[src/rtl/common_pkg.sv]
// common_pkg: shared SPI SRAM command constants and memory-controller state types.
package common_pkg;
`ifdef MEM_CTRL_SRAM_INIT_EN
  typedef enum logic [1:0] {IDLE, SHIFT, DONE, INIT} mem_state_t;
`else
  typedef enum logic [1:0] {IDLE, SHIFT, DONE} mem_state_t;
`endif
  typedef enum logic [1:0] {OP_FETCH, OP_READ, OP_WRITE, OP_INIT} mem_op_t;
  localparam logic [7:0] SPI_CMD_READ  = 8'h03;
  localparam logic [7:0] SPI_CMD_WRITE = 8'h02;
  localparam logic [7:0] SPI_CMD_WRMR  = 8'h01;
  localparam logic [7:0] SPI_MODE_SEQ  = 8'h40;
endpackage

[src/rtl/spi_bit_engine.sv]
// spi_bit_engine: mode-0 SPI shifter, two clocks per bit, MSB-first, MISO captured at the end of the SCK-high phase.
module spi_bit_engine #(
  parameter int TXW = 40,
  parameter int RXW = 16
) (
  input  logic           clk_in,
  input  logic           reset_n_in,
  input  logic           start,
  input  logic           en,
  input  logic [5:0]     len,
  input  logic [TXW-1:0] tx,
  input  logic           miso,
  output logic           sck,
  output logic           mosi,
  output logic           last,
  output logic [RXW-1:0] rx_next
);
  logic [TXW-1:0] tx_sh;
  logic [RXW-2:0] rx;
  logic [5:0]     cnt;
  logic           phase;
  always_ff @(posedge clk_in or negedge reset_n_in)
    if (!reset_n_in) begin
      tx_sh <= '0;
      rx    <= '0;
      cnt   <= '0;
      phase <= 1'b0;
    end else if (start) begin
      tx_sh <= tx;
      cnt   <= len;
      phase <= 1'b0;
    end else if (en) begin
      phase <= ~phase;
      if (phase) begin
        tx_sh <= tx_sh << 1;
        rx    <= rx_next[RXW-2:0];
        cnt   <= cnt - 6'd1;
      end
    end
  assign sck     = en & phase;
  assign mosi    = en & tx_sh[TXW-1];
  assign last    = en & phase & (cnt == 6'd0);
  assign rx_next = {rx, miso};
endmodule

[src/rtl/mem_ctrl_spi.sv]
// mem_ctrl_spi: serves fetch/load/store requests as SPI SRAM frames.
// Define MEM_CTRL_SRAM_INIT_EN to send a WRMR (sequential mode) frame after reset.
module mem_ctrl_spi
  import common_pkg::*;
#(
  parameter int ADDR_WIDTH = 16,
  parameter int INST_BYTES = 2
) (
  input  logic                    clk_in,
  input  logic                    reset_n_in,
  input  logic                    inst_fetch_req_in,
  input  logic                    data_read_req_in,
  input  logic                    data_write_req_in,
  input  logic [ADDR_WIDTH-1:0]   inst_addr_in,
  input  logic [ADDR_WIDTH-1:0]   data_addr_in,
  input  logic [7:0]              wdata_in,
  output logic                    mem_busy_out,
  output logic                    inst_fetch_done_out,
  output logic                    data_read_done_out,
  output logic [8*INST_BYTES-1:0] inst_out,
  output logic [7:0]              rdata_out,
  output logic                    spi_cs_n_out,
  output logic                    spi_sck_out,
  output logic                    spi_mosi_out,
  input  logic                    spi_miso_in
);
  localparam int DW  = 8 * INST_BYTES;
  localparam int TXW = 8 + ADDR_WIDTH + DW;
`ifdef MEM_CTRL_SRAM_INIT_EN
  localparam mem_state_t ST_RESET = INIT;
`else
  localparam mem_state_t ST_RESET = IDLE;
`endif
  mem_state_t     state, state_next;
  mem_op_t        op, op_next;
  logic           any_req, start, last;
  logic [TXW-1:0] tx;
  logic [5:0]     len;
  logic [DW-1:0]  rx_next;
  assign any_req = inst_fetch_req_in | data_read_req_in | data_write_req_in;
  always_ff @(posedge clk_in or negedge reset_n_in)
    if (!reset_n_in) state <= ST_RESET;
    else state <= state_next;
  always_comb begin
    state_next = state == IDLE  ? (any_req ? SHIFT : IDLE) :
                 state == SHIFT ? (last ? DONE : SHIFT) :
                 state == DONE  ? IDLE : SHIFT;
`ifdef MEM_CTRL_SRAM_INIT_EN
    start = state == INIT || (state == IDLE && any_req);
`else
    start = state == IDLE && any_req;
`endif
    // Anything other than IDLE that starts a frame is the power-up WRMR
    op_next = state != IDLE       ? OP_INIT :
              inst_fetch_req_in   ? OP_FETCH :
              data_read_req_in    ? OP_READ : OP_WRITE;
    tx = op_next == OP_FETCH ? {SPI_CMD_READ, inst_addr_in, DW'(0)} :
         op_next == OP_READ  ? {SPI_CMD_READ, data_addr_in, DW'(0)} :
         op_next == OP_WRITE ? {SPI_CMD_WRITE, data_addr_in, DW'(wdata_in) << (DW - 8)} :
                               TXW'({SPI_CMD_WRMR, SPI_MODE_SEQ}) << (TXW - 16);
    len = op_next == OP_FETCH ? 6'(TXW - 1) :
          op_next == OP_INIT  ? 6'd15 : 6'(TXW - DW + 7);
  end
  always_comb begin
    mem_busy_out        = state != IDLE;
    spi_cs_n_out        = state != SHIFT;
    inst_fetch_done_out = state == DONE && op == OP_FETCH;
    data_read_done_out  = state == DONE && op == OP_READ;
  end
  always_ff @(posedge clk_in or negedge reset_n_in)
    if (!reset_n_in) begin
      op        <= OP_FETCH;
      inst_out  <= '0;
      rdata_out <= '0;
    end else begin
      if (start) op <= op_next;
      if (last && op == OP_FETCH) inst_out <= rx_next;
      if (last && op == OP_READ) rdata_out <= rx_next[7:0];
    end
  spi_bit_engine #(.TXW(TXW), .RXW(DW)) u_engine (
    .clk_in     (clk_in),
    .reset_n_in (reset_n_in),
    .start      (start),
    .en         (state == SHIFT),
    .len        (len),
    .tx         (tx),
    .miso       (spi_miso_in),
    .sck        (spi_sck_out),
    .mosi       (spi_mosi_out),
    .last       (last),
    .rx_next    (rx_next)
  );
endmodule
[config.mk]
export PLATFORM = asap7
export DESIGN_NAME = mem_ctrl_spi
export DESIGN_NICKNAME = d
export VERILOG_FILES = /design/src/rtl/common_pkg.sv /design/src/rtl/spi_bit_engine.sv /design/src/rtl/mem_ctrl_spi.sv
export SDC_FILE = /design/constraint.sdc
export NUM_CORES = 1
export LEC_CHECK = 0
export BUFFER_PORTS_ARGS = -buffer_cell BUFx2_ASAP7_75t_R
export CORE_MARGIN = 2
export CORE_UTILIZATION = 62
export CORNER = TC
export DETAILED_ROUTE_END_ITERATION = 7
export GPL_TIMING_DRIVEN = 1
export HOLD_SLACK_MARGIN = 8.0
export PLACE_DENSITY = 0.86
export SETUP_SLACK_MARGIN = 10.0
export SKIP_LAST_GASP = 1
export SLEW_MARGIN = 20
export SYNTH_ARGS = -nofsm -noshare
export SYNTH_HDL_FRONTEND = slang
export SYNTH_SLANG_ARGS = --single-unit
[constraint.sdc]
# times in ps, capacitances in fF
create_clock -name clk_in -period 350 [get_ports clk_in]
set_input_delay 70 -clock clk_in [delete_from_list [all_inputs] [get_ports clk_in]]
set_output_delay 70 -clock clk_in [all_outputs]
set_load 2 [all_outputs]
==> results.sh <==
export IMPL_status="completed"
export IMPL_place_congestion=0.537
export IMPL_fin_skew_ps=7.25
export IMPL_synth_top_area_share_pct=51.9
export IMPL_routed_top_layer="M5"
export IMPL_viasPerCell=6.86
export IMPL_switching_share_pct=38.8
export IMPL_netlist_area_um2=59.9
export IMPL_start_util_pct=64.9
export IMPL_postRouteAntennaNets=0
export IMPL_p_int_uw=775
export IMPL_syn_area_per_cell_um2=0.159
export IMPL_post_place_ws_ps=41.9
export IMPL_fin_crit_sh_pct=94.6
export IMPL_power_switching_uw=492
export IMPL_syn_inst=378
export IMPL_synth_most_common_cell="DFFASRHQNx1"
export IMPL_fmax_mhz=3020
export IMPL_min_path_type="primary input to flop"
export IMPL_seq_power_share_pct=44.3
export IMPL_ys_warn_count=1
export IMPL_cp_end_kind="primary output"
export IMPL_grt_overflow=0
export IMPL_yosys_area_top_type="DFFASRHQNx1"
export IMPL_wl_m2_um=401
export IMPL_wl_um=1180
export IMPL_io_pins=76
export IMPL_drt_first_pass_iters=4
export IMPL_core_area_um2=92.4
export IMPL_post_route_min_period_ps=331
export IMPL_clkTransAtPathRegs_ps=40
export IMPL_required_ps=280
export IMPL_grt_start_max_net_pins=35
export IMPL_clock_sinks=82
export IMPL_synthTopCellsByArea="DFFASRHQNx1, AOI21x1, AOI22x1"
export IMPL_worstPathArrival_ps=261
export IMPL_nNetsFinal=578
export IMPL_async_flop_share_pct=100
export IMPL_clk_path_buf_depth=2
export IMPL_ys_flop_type="DFFASRHQNx1"
export IMPL_crit_fanout=7
export IMPL_synth_seq_area_share_pct=51.9
export IMPL_drc=0
export IMPL_grt_use_total_pct=7.58
export IMPL_die_h_um=13.8
export IMPL_total_power_mw=1.27
export IMPL_nFillCells=458
export IMPL_drv_slew=0
export IMPL_setup_worst_path_class="flop to primary output"
export IMPL_drtIter0Drc=193
export IMPL_cts_buffers=9
export IMPL_die_x_um=13.8
export IMPL_power_density_mw_per_mm2=17700
export IMPL_synth_cell_type_count=33
export IMPL_fin_setup_tns_ps=0
export IMPL_ys_ff_latch=82
export IMPL_p_leak_nw=48.1
export IMPL_cts_root_buffer="BUFx2"
export IMPL_cts_tree="built"
export IMPL_grt_first_pass_wirelength_um=1930
export IMPL_htreeDepth=3
export IMPL_clkLatencyLatePin_ps=67
export IMPL_combPwrFrac_pct=43.6
export IMPL_die_area_um2=191
export IMPL_worst_slew_pin_slew_ps=159
export IMPL_p_clk_share_pct=12.1
export IMPL_max_slew_margin_rel_pct=50.3
export IMPL_fin_ws_ps=18.8
export IMPL_syn_to_final_growth_pct=19.3
export IMPL_routedWlPerCell_um=1.95
export IMPL_dp_hpwl_um=904
export IMPL_ir_drop_v=0.00605
export IMPL_rows=35
export IMPL_wl_m4_um=150
export IMPL_setup_viol=0
export IMPL_port_buffers=75
export IMPL_rsz0062_at_grt="true"
export IMPL_rrSetupSlack_ps=41
export IMPL_synth_common_cells="DFFASRHQNx1, INVx1, AND3x1"
export IMPL_hold_viol_final=0
export IMPL_vias=4155
export IMPL_diodes=0
export IMPL_drv_cap=0
export IMPL_drive_above_1_share_pct=26.5
export IMPL_wl_m3_um=600
export IMPL_start_kind="flop"
export IMPL_first_global_vias=3862
==> kinds of logic (layout without fill, tap and decap cells) <==
kind of cell	count (synthesis)	after routing	synth area share (%)
AO/OA/AOI/OAI	121	121	23.7
XOR/XNOR	5	5	1.34
buffers and inverters	72	149	7.35
flip-flops	82	82	51.9
other	1	82	0.0730
AND/OR/NAND/NOR	97	97	15.7
==> power by group through the flow <==
stage / registers [mW] / logic [mW] / clock network [mW]
3_5_place_dp: 0.575 / 0.543 / 0
4_1_cts: 0.561 / 0.552 / 0.153
3_3_place_gp: 0.571 / 0.534 / 0
6_report: 0.562 / 0.553 / 0.153
5_1_grt: 0.570 / 0.584 / 0.163
2_1_floorplan: 0.555 / 0.463 / 0
==> area by class of cell <==
type	instances	area [um2]	share of cell area, %
Timing Repair Buffer	91	6.98	9.76
Tie cell	82	3.59	5.01
Inverter	43	1.92	2.69
Clock buffer	14	1.36	1.90
Tap cell	70	2.04	2.85
Multi-Input combinational cell	223	24.5	34.2
Sequential cell	82	31.1	43.5
Clock inverter	1	0.0875	0.122
==> placed cells by master, fill, tap and decap left out <==
cell,n
NAND2x1,24
XOR2x2,2
AND4x1,6
BUFx2,86
OR5x1,1
OR3x1,6
AND5x1,1
BUFx6f,2
AO22x1,1
NOR2x2,1
NAND2x2,3
BUFx10,1
OA211x2,7
AND3x1,41
AO221x1,1
NOR2x1,1
BUFx3,14
INVx4,2
OAI21x1,2
OA21x2,10
AO32x1,8
AND3x4,1
AO21x1,23
INVx1,42
NAND3x1,4
AOI22x1,29
TIEHIx1,82
XNOR2x2,3
OR2x2,3
BUFx8,2
DFFASRHQNx1,82
AND5x2,1
AND2x2,4
AOI21x1,40
==> per-stage QoR <==
stage / area, um2 / utilization, % / hold WS (ps) / cells
after floorplan: 63.5 / - / 48.8 / 459
after global placement: 69.6 / 75.4 / 56.9 / 587
after detailed placement: 69.6 / 75.4 / 57.2 / 587
after CTS: 71.5 / 77.4 / 14.1 / 606
after global routing: 71.5 / 77.4 / 9.82 / 606
final: 71.5 / 77.4 / 14.6 / 606
==> final timing paths <==
check,depth (start not counted),start,endpoint
min in group asynchronous,1,reset_n_in,inst_out[10]$_DFFE_PN0P_
min,2,wdata_in[3],u_engine.tx_sh[11]$_DFFE_PN0P_
max,3,state[1]$_DFF_PN0_,inst_fetch_done_out
min reg2reg,1,rdata_out[0]$_DFFE_PN0P_,rdata_out[0]$_DFFE_PN0P_
max in group asynchronous,2,reset_n_in,rdata_out[6]$_DFFE_PN0P_
max reg2reg,6,state[1]$_DFF_PN0_,u_engine.tx_sh[26]$_DFFE_PN0P_
==> worst max-delay path: stages, from the launching register on <==
cell	delay (ps)
DFFASRHQNx1	87
INVx1	45
AND4x1	40
BUFx2	23
==> state kept, by name (all words and copies together), names as in the netlist <==
signal,cells
u_engine.tx_sh,32
state,2
inst_out,16
u_engine.phase,1
u_engine.rx,15
u_engine.cnt,6
op,2
rdata_out,8
==> metal layers <==
layer  global-route usage, %  vias to the layer above
M1                         -                     1538
M2                      16.2                     2289
M3                      15.4                      290
M4                      3.51                       38
M5                      1.90                        0
M6                         0                        0
M7                         0                        -
==> repair_timing <==
| action | 4_1_cts | 5_1_grt |
|---|---|---|
| setup endpoints to repair | 4 | 1 |
| resized for setup | 1 | 2 |
| setup buffers | 4 | 0 |
| pin swaps | 0 | 0 |
| hold buffers | 0 | 0 |
Power figures use the tool's default switching activity.
